`src/rtl/traffic_pkg.sv`:
```
// rtl/traffic_pkg.sv - shared phase encodings, lamp codes and default durations for the intersection controller
package traffic_pkg;

    typedef enum logic [2:0] {
        MG  = 3'd0,
        MY  = 3'd1,
        AR1 = 3'd2,
        SG  = 3'd3,
        SY  = 3'd4,
        AR2 = 3'd5
    } phase_t;

    localparam logic [2:0] LAMP_RED = 3'b100;
    localparam logic [2:0] LAMP_YEL = 3'b010;
    localparam logic [2:0] LAMP_GRN = 3'b001;

    localparam int DEF_MIN_GREEN  = 8;
    localparam int DEF_SIDE_GREEN = 6;
    localparam int DEF_YELLOW_T   = 3;
    localparam int DEF_ALLRED_T   = 2;
    localparam int DEF_CNT_W      = 8;

endpackage

```
`src/rtl/phase_timer.sv`:
```
// rtl/phase_timer.sv - tick-gated saturating phase timer with clear and duration compare
module phase_timer #(
    parameter int CNT_W = 8
) (
    input  logic             clk,
    input  logic             rst,
    input  logic             tick,
    input  logic             clr,
    input  logic [CNT_W:0]   dur,
    output logic             done,
    output logic             elapsed
);

    logic [CNT_W-1:0] cnt;
    logic [CNT_W:0]   last;

    assign last = dur - 1'b1;

    always_ff @(posedge clk or negedge rst) begin
        if (!rst) begin
            cnt <= '0;
        end else if (clr) begin
            cnt <= '0;
        end else if (tick && (cnt != '1)) begin
            cnt <= cnt + 1'b1;
        end
    end

    // elapsed stays true once the minimum is reached; saturation keeps it from wrapping false
    assign done    = tick && ({1'b0, cnt} == last);
    assign elapsed = tick && ({1'b0, cnt} >= last);

endmodule

```
`src/rtl/intersection_phase_ctrl.sv`:
```
// rtl/intersection_phase_ctrl.sv - two-road phase sequencer; PED_WALK_EN adds ped_req/walk
module intersection_phase_ctrl
    import traffic_pkg::*;
#(
    parameter int MIN_GREEN  = DEF_MIN_GREEN,
    parameter int SIDE_GREEN = DEF_SIDE_GREEN,
    parameter int YELLOW_T   = DEF_YELLOW_T,
    parameter int ALLRED_T   = DEF_ALLRED_T,
    parameter int CNT_W      = DEF_CNT_W
) (
    input  logic       clk,
    input  logic       rst,
    input  logic       tick,
    input  logic       side_req,
`ifdef PED_WALK_EN
    input  logic       ped_req,
    output logic       walk,
`endif
    output logic [2:0] main_lights,
    output logic [2:0] side_lights,
    output logic [2:0] phase,
    output logic       req_pending
);

    phase_t         state;
    phase_t         state_nx;
    logic [CNT_W:0] dur;
    logic           done;
    logic           elapsed;
    logic           enter_sg;
    logic           req_any;

    always_comb begin
        dur = (CNT_W+1)'(ALLRED_T);
        case (state)
            MG:      dur = (CNT_W+1)'(MIN_GREEN);
            MY, SY:  dur = (CNT_W+1)'(YELLOW_T);
            SG:      dur = (CNT_W+1)'(SIDE_GREEN);
            default: dur = (CNT_W+1)'(ALLRED_T);
        endcase
    end

    phase_timer #(.CNT_W(CNT_W)) u_timer (
        .clk     (clk),
        .rst     (rst),
        .tick    (tick),
        .clr     (state_nx != state),
        .dur     (dur),
        .done    (done),
        .elapsed (elapsed)
    );

    always_ff @(posedge clk or negedge rst) begin
        if (!rst) begin
            state <= MG;
        end else begin
            state <= state_nx;
        end
    end

    always_comb begin
        state_nx = state;
        case (state)
            MG:      if (elapsed && req_pending) state_nx = MY;
            MY:      if (done) state_nx = AR1;
            AR1:     if (done) state_nx = SG;
            SG:      if (done) state_nx = SY;
            SY:      if (done) state_nx = AR2;
            AR2:     if (done) state_nx = MG;
            default: state_nx = AR2;
        endcase
    end

`ifdef PED_WALK_EN
    assign req_any = side_req | ped_req;
`else
    assign req_any = side_req;
`endif

    assign enter_sg = (state_nx == SG) && (state != SG);

    always_ff @(posedge clk or negedge rst) begin
        if (!rst) begin
            req_pending <= 1'b0;
        end else if (enter_sg) begin
            req_pending <= 1'b0;
        end else if (req_any && (state != SG)) begin
            req_pending <= 1'b1;
        end
    end

`ifdef PED_WALK_EN
    logic ped_latched;

    // walk samples the latch on SG entry so it stays steady for the whole side green
    always_ff @(posedge clk or negedge rst) begin
        if (!rst) begin
            ped_latched <= 1'b0;
            walk        <= 1'b0;
        end else if ((state == SG) && (state_nx != SG)) begin
            ped_latched <= 1'b0;
            walk        <= 1'b0;
        end else begin
            if (enter_sg) walk <= ped_latched;
            if (ped_req && (state != SG)) ped_latched <= 1'b1;
        end
    end
`endif

    always_comb begin
        main_lights = LAMP_RED;
        side_lights = LAMP_RED;
        case (state)
            MG:      main_lights = LAMP_GRN;
            MY:      main_lights = LAMP_YEL;
            SG:      side_lights = LAMP_GRN;
            SY:      side_lights = LAMP_YEL;
            default: ;
        endcase
    end

    assign phase = state;

endmodule

```
`config.mk`:
```
export PLATFORM = asap7
export DESIGN_NAME = intersection_phase_ctrl
export DESIGN_NICKNAME = d
export VERILOG_FILES = /design/src/rtl/traffic_pkg.sv /design/src/rtl/phase_timer.sv /design/src/rtl/intersection_phase_ctrl.sv
export SDC_FILE = /design/constraint.sdc
export NUM_CORES = 1
export LEC_CHECK = 0
export ABC_AREA = 1
export BUFFER_PORTS_ARGS = -buffer_cell BUFx2_ASAP7_75t_R
export CORE_ASPECT_RATIO = 0.8
export CORE_MARGIN = 1.5
export CORE_UTILIZATION = 45
export CORNER = TC
export CTS_CLUSTER_SIZE = 40
export DETAILED_ROUTE_END_ITERATION = 16
export PLACE_DENSITY = 0.66
export SYNTH_ARGS = -nofsm -noshare
export SYNTH_HDL_FRONTEND = slang
export SYNTH_SLANG_ARGS = --single-unit
```
`constraint.sdc`:
```
# times in ps, capacitances in fF
create_clock -name clk -period 390 [get_ports clk]
set_input_delay 78 -clock clk [delete_from_list [all_inputs] [get_ports clk]]
set_output_delay 78 -clock clk [all_outputs]
set_load 1 [all_outputs]
```
# Word-level counts from Yosys, hierarchy flattened
# Index checks and enable logic that the tools add are counted.
# totals
output_inout_bits	10
elab_cells	40
register_bits	12
# op_classes
addsub	2
reduce_logical	10
eq_ne	10
magnitude_cmp	1
mux	14
# op_table
op	count
two-way mux 3 bit	6
one-hot mux 3 bit (6 select lines)	1
two-way mux 8 bit	2
one-hot mux 3 bit (2 select lines)	2
one-hot mux 4 bit (3 select lines)	1
equality test 3 x 2 -> 1 bit (second input constant)	3
equality test 8 x 9 -> 1 bit	1
>= comparator 8 x 9 -> 1 bit	1
adder 8 x 1 -> 8 bit (second input constant)	1
!= test 8 bit (second input constant)	1
equality test 3 bit (second input constant)	2
logical AND 1 bit	6
subtractor 4 x 1 -> 5 bit (second input constant)	1
nonzero test 2 bit	2
equality test 3 x 1 -> 1 bit (second input constant)	1
logical NOT 3 bit	1
!= test 3 x 2 -> 1 bit (second input constant)	1
!= test 3 bit	1
two-way mux 1 bit	2
OR reduction 2 bit	1

# Logic depth before layout (Yosys ltp)
# Gate-level depths: netlist of run 1.
# logic_depth
ltp_word	12
mapped_depth	11
mapped_depth_nobuf	10

# Cells and area by module
# Synthesis of run 1 repeated with hierarchy kept, for this count alone.
# unflattened
hier_cells	183
area_unflattened_um2	21.141
# modules_own_cells
mod	n_inst	area_each_um2	cells_each
phase_timer	1	16.125	139
intersection_phase_ctrl	1	5.016	44

# Least setup slack after synthesis of run 1
# OpenSTA, ideal clock, no wires.
# synth_timing
kind	register -> register
startpoint	reg state[0] (netlist: phase[0])
endpoint	reg u_timer.cnt[0]
t_arrival_ps	277.0
n_path_buf	1
path_stages_with_launch	11
path_slack_ps	84.4
t_required_ps	361.4
path_cell_list	DFFASRHQNx1 > BUFx6f > INVx2 > NAND3x1 > NAND3x1 > NAND2x1 > NOR2x2 > NAND2x1 > AO21x1 > OAI21x1 > NOR2x1
# synth_via
elab_chain_cells	11
word_cells_on_any_way	24
cone_classes	1 x add/sub; 1 x order compare; 7 x eq/ne; 9 x mux; 6 x reduce/logical
# synth_rtl
element	line	source
from (decl)	intersection_phase_ctrl.sv:25	phase_t state;
from (signal assigned)	intersection_phase_ctrl.sv:57	state <= state_nx;
equality test 3 bit / equality test 3 x 1 -> 1 bit (equally long branches)	intersection_phase_ctrl.sv:35, intersection_phase_ctrl.sv:63	
OR reduction 2 bit	intersection_phase_ctrl.sv:35	case (state)
one-hot mux 4 bit (3 select lines)	intersection_phase_ctrl.sv:35	
subtractor 4 x 1 -> 5 bit	phase_timer.sv:17	assign last = dur - 1'b1;
>= comparator 8 x 9 -> 1 bit	phase_timer.sv:31	assign elapsed = tick && ({1'b0, cnt} >= last);
logical AND 1 bit	phase_timer.sv:31	
logical AND 1 bit	intersection_phase_ctrl.sv:64	MG: if (elapsed && req_pending) state_nx = MY;
two-way mux 3 bit	intersection_phase_ctrl.sv:64	
one-hot mux 3 bit (6 select lines)	intersection_phase_ctrl.sv:63	case (state)
!= test 3 bit *	intersection_phase_ctrl.sv:47	.clr (state_nx != state),
two-way mux 8 bit / nonzero test 2 bit (equally long branches)	n/a	
to (signal assigned)	phase_timer.sv:25	cnt <= cnt + 1'b1;
to (decl)	phase_timer.sv:14	logic [CNT_W-1:0] cnt;
# Every way passes the cells marked *; elsewhere a longest branch is shown, timed or not.
# A chain may end at the register's enable or synchronous reset.

# Worst setup path in the final report of run 1
# layout_timing
startpoint	reg state[1] (netlist: phase[1])
endpoint	reg u_timer.cnt[2]
# Same word-level chain as after synthesis.

==> flow_metrics.env, run 1 <==
export IMPL_worstPathArrival_ps=382
export IMPL_initial_core_util_pct=48.8
export IMPL_fp_row_count=18
export IMPL_io_buffer_count=13
export IMPL_slowest_delay_ps=104
export IMPL_endpoint_kind="flip-flop"
export IMPL_cts_setup_buffers=0
export IMPL_clockBufferDepth=2
export IMPL_die_area_um2=78.5
export IMPL_die_x_um=9.54
export IMPL_timing_rr_end="u_timer.cnt[2]"
export IMPL_power_leakage_nw=12.0
export IMPL_fp_coreArea_um2=31.5
export IMPL_via_count=1020
export IMPL_startpoint_type="flip-flop"
export IMPL_diodes=0
export IMPL_worst_pin_slew_ps=110
export IMPL_layout_cells_most_common_list="NAND2x1, BUFx2, INVx1, NOR2x1"
export IMPL_crit_required_ps=412
export IMPL_first_pass_iters=2
export IMPL_ant_nets=0
export IMPL_fillers=189
export IMPL_path_max_fanout=8
export IMPL_ioPinCount=14
export IMPL_period_needed_ps=360
export IMPL_grt_overflow=0
export IMPL_cp_slowest_cell="DFFASRHQNx1"
export IMPL_cts_made_buffers=3
export IMPL_ys_types=22
export IMPL_critPathKind="reg -> reg"
export IMPL_path_clk_slew_ps=21
export IMPL_cts_hold_buf=0
export IMPL_syn2layout_area_growth_pct=18.1
export IMPL_postSynthAreaPerCell_um2=0.128
export IMPL_synth_xor_area_share_pct=6.26
export IMPL_root_buffer="BUFx2"
export IMPL_setup_viol=0
export IMPL_power_density_nw_per_um2=17900
export IMPL_nets=154
export IMPL_hold_path_class="in -> async"
export IMPL_drc=0
export IMPL_synth_compound_area_share_pct=19.7
export IMPL_h_tree_depth=1
export IMPL_yosys_warnings=1
export IMPL_grt_setup_unrepaired="false"
export IMPL_vias_per_cell=5.51
export IMPL_ys_ff_latch=12
export IMPL_final_common_cell="NAND2x1"
export IMPL_max_cap_violations=0
export IMPL_reg2reg_from="phase[1]"
export IMPL_clock_sinks=12
export IMPL_drive_above_1_share_pct=25.5
export IMPL_place_congestion=0.501
export IMPL_clock_latency_ps=40
export IMPL_worst_r2r_path_depth=9
export IMPL_setup_tns_ps=0
export IMPL_drv_slew=0
export IMPL_synth_comb_area_leader="simple AND/OR/NAND/NOR gates"
export IMPL_drtIter0Drc=6
export IMPL_hpwl_um=239
export IMPL_grt_pass1_wl_um=458
export IMPL_die_y_um=8.23
export IMPL_cp_cell_sequence="NAND3x1 -> INVx2 -> OAI21x1 -> NAND2x1 -> NAND2x1 -> NAND2x1 -> AOI21x1 -> OAI21x1 -> NOR2x1"
export IMPL_finClkSkew_ps=2.79
export IMPL_crit_path_start="phase[1]"
export IMPL_grt_pass1_vias=982
export IMPL_syn_area_um2=15.4
export IMPL_utilization_pct=57.7
export IMPL_synthAdderAreaFrac_pct=0
export IMPL_wl_per_cell_um=1.47
export IMPL_synth_seq_area_share_pct=29.6
export IMPL_relSlewSlack_pct=65.6
export IMPL_cts_tree="done"
export IMPL_hold_viol=0
export IMPL_timing_fmax_mhz=2780
export IMPL_cts_resized=0
export IMPL_irDropWorstVdd_v=0.00295
export IMPL_r2r_slack_ps=30
export IMPL_status="complete, no violations"
export IMPL_synthSimpleGateAreaFrac_pct=35.6
export IMPL_routed_wl_um=272
export IMPL_crit_top_cell="NAND2x1"
export IMPL_grtUsageTotal_pct=4.53
export IMPL_fin_crit_sh_pct=92.2
export IMPL_synthCells=120
export IMPL_grt_max_degree=13
==> kinds of logic after synthesis <==
group | count (synthesis)
AOI/OAI and AO/OA | 26
xor gates and xnor gates | 6
buffers and inverters | 21
DFF | 12
other | 1
and+or+nand+nor | 54
==> cell type report <==
cell class                 instances  area [um2]  area share [%]
multi-input combinational         86        9.48            52.2
inverter                          18       0.875            4.82
tie                               12       0.525            2.89
sequential                        12        4.55            25.0
timing repair buffer              17        1.30            7.14
tap                               36        1.05            5.78
clock buffer                       4       0.394            2.17
==> flip-flops by register name (all words and copies together) (netlist names) <==
| signal | cells |
|---|---|
| phase | 3 |
| req_pending | 1 |
| u_timer.cnt | 8 |
==> routing by layer <==
metal  up-vias  global-route usage (%)  routed length [um]
M3          39                    7.51                 118
M6           0                       0                   0
M4          15                   0.897                  20
M7           -                       0                   0
M1         427                       -                   -
M2         539                    11.9                 120
M5           0                    2.01                  12
==> report_power, final <==
group | switching [mW] | total (mW) | leakage (nW) | internal [mW]
combinational | 0.135 | 0.224 | 9.61 | 0.0889
sequential | 0.0241 | 0.0738 | 1.95 | 0.0497
clock | 0.0114 | 0.0278 | 0.443 | 0.0164
==> synth_stat cells <==
library cell	number	area (um2)
INVx2	2	0.117
AND4x1	1	0.102
OA211x2	1	0.117
DFFASRHQNx1	12	4.55
NAND2x2	1	0.146
AND3x1	4	0.350
OAI21x1	8	0.933
NAND2x1	19	1.66
NOR2x2	3	0.437
XOR2x2	6	0.962
AO21x1	5	0.437
INVx5	1	0.102
OR3x1	1	0.0875
AND2x2	3	0.262
AOI211x1	2	0.350
NAND3x1	7	1.12
NOR2x1	15	1.31
BUFx6f	3	0.437
AOI21x1	9	1.05
OAI22x1	1	0.146
INVx1	15	0.656
TIEHIx1	1	0.0437
==> worst max-delay path, delay by kind of cell (launching register included) <==
family | cells | cell delay (ps)
compound gates | 3 | 81
flops | 1 | 104
simple gates | 5 | 129
buf+inv | 1 | 26
==> how the worst max path moves through the flow <==
stage / end / slack [ps] / cells past startpoint
final: u_timer.cnt[2] / 30 / 9
after global routing: u_timer.cnt[2] / 19 / 9
after CTS: u_timer.cnt[2] / 32 / 9
after detailed placement: u_timer.cnt[2] / 29 / 9
after global placement: u_timer.cnt[7] / 37 / 9
after floorplan: u_timer.cnt[0] / 84 / 10
==> stage by stage <==
stage	worst slack (ps)	std cells	power [mW]	instance area [um2]	hold slack, ps
floorplan	84.4	131	0.267	15.9	56.8
global placement	37.2	181	0.298	17.8	76.8
detailed placement	28.7	181	0.300	17.8	77.6
CTS	31.6	185	0.328	18.2	34.2
global route	19.4	185	0.340	18.2	34.4
finish	30.3	185	0.326	18.2	34.5
Note: power is estimated with default switching activity, not from simulation.
==> inputs of run 2 (changes only) <==
--- a/config.mk
+++ b/config.mk
@@ -7,13 +7,14 @@
 export LEC_CHECK = 0
 export ABC_AREA = 1
 export BUFFER_PORTS_ARGS = -buffer_cell BUFx2_ASAP7_75t_R
-export CORE_ASPECT_RATIO = 0.8
+export CORE_ASPECT_RATIO = 0.7
 export CORE_MARGIN = 1.5
 export CORE_UTILIZATION = 45
 export CORNER = TC
 export CTS_CLUSTER_SIZE = 40
 export DETAILED_ROUTE_END_ITERATION = 16
 export PLACE_DENSITY = 0.66
+export RECOVER_POWER = 50
 export SYNTH_ARGS = -nofsm -noshare
 export SYNTH_HDL_FRONTEND = slang
 export SYNTH_SLANG_ARGS = --single-unit
==> run 2 against run 1 <==
Sequential power decreased by 16%. Fmax increased by 3.7%. Cell count decreased by 1.1%. Routed wire length increased by 7.7%. Clock skew increased by 0.38 ps. Combinational power increased by 5%. Clock-buffer cell count unchanged. Register-to-register slack improved by 13 ps. Clock power increased by 4%. First-iteration DRC count increased by 83%. Core utilization decreased by 1.4 points. Critical path type unchanged. Setup slack improved by 13 ps.
==> flow_metrics.env, run 2 (synthesized netlist as in run 1, its figures left out) <==
export IMPL_status="complete, no violations"
export IMPL_hold_viol=0
export IMPL_die_y_um=7.89
export IMPL_setup_viol=0
export IMPL_die_area_um2=78.8
export IMPL_critPathKind="reg -> reg"
export IMPL_path_clk_slew_ps=24
export IMPL_fin_crit_sh_pct=88.9
export IMPL_layout_cells_most_common_list="NAND2x1, BUFx2, INVx1, NOR2x1"
export IMPL_io_buffer_count=13
export IMPL_grt_overflow=0
export IMPL_endpoint_kind="flip-flop"
export IMPL_power_leakage_nw=11.8
export IMPL_fp_row_count=17
export IMPL_crit_required_ps=412
export IMPL_grt_setup_unrepaired="false"
export IMPL_via_count=1090
export IMPL_cts_setup_buffers=0
export IMPL_die_x_um=9.99
export IMPL_ant_nets=0
export IMPL_timing_fmax_mhz=2880
export IMPL_drc=0
export IMPL_first_pass_iters=2
export IMPL_clock_power_share_pct=8.9
export IMPL_hpwl_um=253
export IMPL_diodes=0
export IMPL_worst_pin_slew_ps=87.6
export IMPL_seqPwrFrac_pct=19.0
export IMPL_finClkSkew_ps=3.16
export IMPL_internal_power_mw=0.153
export IMPL_grt_max_degree=13
export IMPL_cts_tree="done"
export IMPL_switching_share_pct=53.2
export IMPL_power_density_nw_per_um2=18100
export IMPL_cts_made_buffers=3
export IMPL_cts_hold_buf=0
export IMPL_relSlewSlack_pct=72.6
export IMPL_final_cells=183
export IMPL_max_cap_violations=0
export IMPL_clock_latency_ps=42
export IMPL_vias_per_cell=5.96
export IMPL_path_max_fanout=10
export IMPL_irDropWorstVdd_v=0.00396
export IMPL_largest_register_ffs=8
export IMPL_final_common_cell="NAND2x1"
export IMPL_regMostFlops="u_timer.cnt"
export IMPL_grt_pass1_vias=974
export IMPL_m3_wirelength_um=130
export IMPL_initial_core_util_pct=48.1
export IMPL_nets=154
export IMPL_routed_wl_um=293
export IMPL_drtIter0Drc=11
export IMPL_worstPathArrival_ps=369
export IMPL_hold_path_class="in -> async"
export IMPL_placed_cells_incl_taps=179
export IMPL_drive_above_1_share_pct=24.2
export IMPL_h_tree_depth=1
export IMPL_wl_per_cell_um=1.60
export IMPL_setup_tns_ps=0
export IMPL_wl_m4_um=31
export IMPL_syn2layout_area_growth_pct=17.1
export IMPL_startpoint_type="flip-flop"
export IMPL_period_needed_ps=347
export IMPL_switching_power_mw=0.174
export IMPL_cts_resized=0
export IMPL_clock_sinks=12
export IMPL_drt_m2_wl_um=120
export IMPL_clockBufferDepth=2
export IMPL_fp_coreArea_um2=32.0
export IMPL_place_congestion=0.522
export IMPL_drv_slew=0
export IMPL_combPwrFrac_pct=72.1
export IMPL_ioPinCount=14
export IMPL_root_buffer="BUFx2"
export IMPL_grt_pass1_wl_um=497
export IMPL_grtUsageTotal_pct=5.03
run 2: cell types whose count changed in the layout (fill, tap and decap cells not counted):
cell / change
NAND2x2: -1
BUFx3: -2
BUFx2: +2
NAND2x1: +1
INVx2: -1
INVx1: +1
run 2: through the flow:
step                util, %  power [mW]  worst slack, ps  cell area [um2]  hold slack [ps]
floorplan                 -       0.267             84.4             15.9             56.8
CTS                    56.6       0.331             52.0             18.1             33.6
finish                 56.3       0.327             43.2             18.0             33.5
global route           56.3       0.342             29.1             18.0             32.5
global placement       55.4       0.300             49.8             17.7             71.2
detailed placement     55.4       0.303             51.8             17.7             75.0
run 2: final cells by class:
| class | instances | area (um2) |
|---|---|---|
| Sequential cell | 12 | 4.55 |
| Tie cell | 12 | 0.525 |
| Multi-Input combinational cell | 86 | 9.42 |
| Fill cell | 181 | 14.0 |
| Inverter | 18 | 0.860 |
| Tap cell | 34 | 0.991 |
| Timing Repair Buffer | 17 | 1.27 |
| Clock buffer | 4 | 0.394 |
run 2: power groups by stage:
stage               clock (mW)  sequential, mW  combinational [mW]
floorplan                    0          0.0613               0.205
global placement             0          0.0632               0.237
detailed placement           0          0.0636               0.239
CTS                     0.0293          0.0626               0.239
global route            0.0305          0.0632               0.248
finish                  0.0290          0.0621               0.236
run 2: layer usage:
metal	global-route usage [%]	up-vias	share of wire (%)
M2	12.5	586	41
M5	1.35	0	3.8
M6	0	0	0
M3	8.81	64	44
M4	1.87	13	11
M7	0	-	0
M1	-	427	-
run 2: path summary, 6_finish.rpt:
path | start | endpoint | slack (ps) | cells past startpoint
max | phase[2] | u_timer.cnt[0] | 43 | 10
min | rst | phase[0] | 33 | 1
max reg2reg | phase[2] | u_timer.cnt[0] | 43 | 10
min reg2reg | req_pending | req_pending | 73 | 3
max in group asynchronous | rst | u_timer.cnt[1] | 338 | 1
min in group clk | tick | u_timer.cnt[7] | 67 | 3
run 2: critical path: stages, from the launching register on:
cell and delay [ps]:
DFFASRHQNx1 57, BUFx2 41, NAND2x1 40, OAI22x1 34, INVx1 19, AOI21x1 13
NAND2x1 21, NAND2x1 15, AOI21x1 24, OAI21x1 39, NOR2x1 19
==> inputs of run 3 (changes only) <==
--- a/config.mk
+++ b/config.mk
@@ -13,8 +13,9 @@
 export CORNER = TC
 export CTS_CLUSTER_SIZE = 40
 export DETAILED_ROUTE_END_ITERATION = 16
-export PLACE_DENSITY = 0.66
 export RECOVER_POWER = 50
 export SYNTH_ARGS = -nofsm -noshare
 export SYNTH_HDL_FRONTEND = slang
+export SYNTH_HIERARCHICAL = 1
+export SYNTH_MINIMUM_KEEP_SIZE = 0
 export SYNTH_SLANG_ARGS = --single-unit
==> run 3 against run 2 <==
The flow now finishes with violations (setup timing). Non-clock buffer count rose by 39. Cell count rose by 63%. Power rose by 39%. Clock skew fell by 0.49 ps. Global-route usage rose by 0.31 points. Via count rose by 51%. Synthesized cell count rose by 53%. Core utilization rose by 7.5 points. First-iteration DRC count rose by 64%. Setup slack got worse by 130 ps. Sequential cell count did not move. Fmax fell by 27%.
==> flow_metrics.env, run 3 <==
export IMPL_status="finished with violations"
export IMPL_failed_checks="setup timing"
export IMPL_critPathKind="reg -> reg"
export IMPL_yosys_warnings=33
export IMPL_synth_most_common_cell="INVx1"
export IMPL_hold_path_class="in -> async"
export IMPL_layout_setup_ws_ps=-85.6
export IMPL_yosysTopAreaCell="DFFASRHQNx1"
export IMPL_ant_nets=0
export IMPL_m3_wirelength_um=198
export IMPL_dp_worst_setup_slack_ps=-97.2
export IMPL_hpwl_um=357
export IMPL_grtUsageTotal_pct=5.35
export IMPL_power_mw=0.453
export IMPL_initial_core_util_pct=48.0
export IMPL_drt_m2_wl_um=178
export IMPL_syn_area_um2=21.1
export IMPL_timing_fmax_mhz=2100
export IMPL_placed_cells_incl_taps=288
export IMPL_clock_latency_ps=42
export IMPL_root_buffer="BUFx2"
export IMPL_utilization_pct=63.8
export IMPL_synth_seq_area_share_pct=21.5
export IMPL_path_max_fanout=5
export IMPL_path_clk_slew_ps=25
export IMPL_hold_viol=0
export IMPL_cts_hold_buf=0
export IMPL_via_count=1647
export IMPL_reg2reg_from="phase[1]"
export IMPL_fillers=259
export IMPL_fp_row_count=20
export IMPL_layout_cells_most_common_list="BUFx3, INVx1, NOR2x1, NAND2x1, OAI21x1"
export IMPL_drtIter0Drc=18
export IMPL_synthFlopType="DFFASRHQNx1"
export IMPL_nets=263
export IMPL_period_needed_ps=476
export IMPL_power_leakage_nw=24.0
export IMPL_drv_slew=0
export IMPL_diodes=0
export IMPL_routed_wl_um=411
export IMPL_ys_types=31
export IMPL_worst_r2r_path_depth=19
export IMPL_grt_pass1_vias=1580
export IMPL_grt_setup_unrepaired="true"
export IMPL_largest_register_ffs=8
export IMPL_vias_per_cell=5.53
export IMPL_setup_tns_ps=-715
export IMPL_worst_pin_slew_ps=66.4
export IMPL_die_y_um=8.73
export IMPL_crit_required_ps=414
export IMPL_top_layer_used="M5"
export IMPL_worstPathArrival_ps=499
export IMPL_irDropWorstVdd_v=0.00412
export IMPL_fp_coreArea_um2=44.0
export IMPL_finClkSkew_ps=2.67
export IMPL_die_x_um=11.2
export IMPL_r2r_slack_ps=-86
export IMPL_ioPinCount=14
export IMPL_final_cells=298
export IMPL_timing_rr_end="u_timer/cnt[3]"
export IMPL_grt_overflow=0
export IMPL_die_area_um2=97.8
export IMPL_drc=0
export IMPL_hold_slack_ps=34.4
export IMPL_first_pass_iters=2
export IMPL_endpoint_kind="flip-flop"
export IMPL_postSynthAreaPerCell_um2=0.116
export IMPL_final_common_cell="BUFx3"
export IMPL_drive_above_1_share_pct=38.0
export IMPL_h_tree_depth=1
export IMPL_place_congestion=0.573
export IMPL_cts_made_buffers=3
export IMPL_synthCells=183
export IMPL_synthTopCellsByArea="DFFASRHQNx1, OAI21x1, NAND2x1"
export IMPL_syn2layout_area_growth_pct=33.0
export IMPL_synth_top_area_share_pct=21.5
export IMPL_clockBufferDepth=2
export IMPL_ys_top_cells_by_count="INVx1, NAND2x1, NOR2x1"
export IMPL_detailed_place_area_um2=27.0
export IMPL_fin_crit_sh_pct=122
export IMPL_grt_pass1_wl_um=683
export IMPL_cts_tree="done"
export IMPL_power_density_nw_per_um2=16100
export IMPL_max_cap_violations=0
export IMPL_io_buffer_count=13
export IMPL_finalInstanceArea_um2=28.1
export IMPL_wl_m4_um=27
export IMPL_setup_viol=12
export IMPL_wl_per_cell_um=1.38
export IMPL_synthArstFlopShare_pct=100
export IMPL_grt_max_degree=13
export IMPL_startpoint_type="flip-flop"
export IMPL_clock_sinks=12
export IMPL_relSlewSlack_pct=79.2
export IMPL_ys_ff_latch=12
export IMPL_regMostFlops="u_timer/cnt"
-- run 3: cell type report --
type,instances,area (um2),area share [%]
clock buffers,4,0.394,1.40
inverters,35,1.76,6.28
multi-input cells,126,14.1,50.1
flip-flops and latches,12,4.55,16.2
well taps,40,1.17,4.15
tie cells,25,1.09,3.89
repair buffers,56,5.06,18.0
-- run 3: repair_timing --
| item | in CTS | in global routing |
|---|---|---|
| setup endpoints to repair | 12 | 12 |
| setup buffers | 4 | 2 |
| gates cloned | 0 | 0 |
| pin swaps | 14 | 2 |
| gates resized for setup | 4 | 2 |
-- run 3: worst max-delay path by stage --
stage / startpoint / end / slack (ps) / cells past startpoint
final: phase[1] / u_timer/cnt[3] / -86 / 19
after global routing: phase[0] / u_timer/cnt[6] / -102 / 19
after CTS: phase[2] / u_timer/cnt[3] / -85 / 18
after detailed placement: phase[2] / u_timer/cnt[3] / -97 / 19
after global placement: phase[2] / u_timer/cnt[3] / -95 / 18
after floorplan: phase[2] / u_timer/cnt[2] / -147 / 22
-- run 3: cells by family (layout without fill, tap and decap cells) --
| logic type | Yosys count | count (layout) | synth area share [%] |
|---|---|---|---|
| DFF | 12 | 12 | 21.5 |
| other | 3 | 25 | 0.621 |
| AOI/OAI and AO/OA | 43 | 43 | 22.3 |
| xor gates and xnor gates | 6 | 6 | 4.69 |
| buffers and inverters | 42 | 95 | 13.4 |
| and+or+nand+nor | 77 | 77 | 37.4 |
-- run 3: critical path, cell delays in order (launching register included) --
cell         delay (ps)
DFFASRHQNx1          63
BUFx6f               26
AND3x1               20
AO21x2               32
BUFx6f               22
BUFx6f               19
NOR3x1               16
OAI21x1              15
NAND2x1              19
NOR3x1               15
NAND2x1              18
NOR3x1               19
AND3x4               31
XOR2x2               34
OAI21x1              10
NOR2x1               16
OAI21x1              15
BUFx3                22
OR3x1                32
OAI21x1              10
-- run 3: report_power, final --
group	leakage (nW)	internal (mW)	switching, mW
clock	0.443	0.0164	0.0131
sequential	1.90	0.0423	0.00759
combinational	21.7	0.181	0.193
total	24.0	0.240	0.213
-- run 3: per-layer routing --
metal / GRT usage, % / vias up
M1: - / 691
M2: 12.7 / 881
M3: 10.3 / 67
M4: 1.65 / 8
M5: 1.32 / 0
M6: 0 / 0
M7: 0 / -
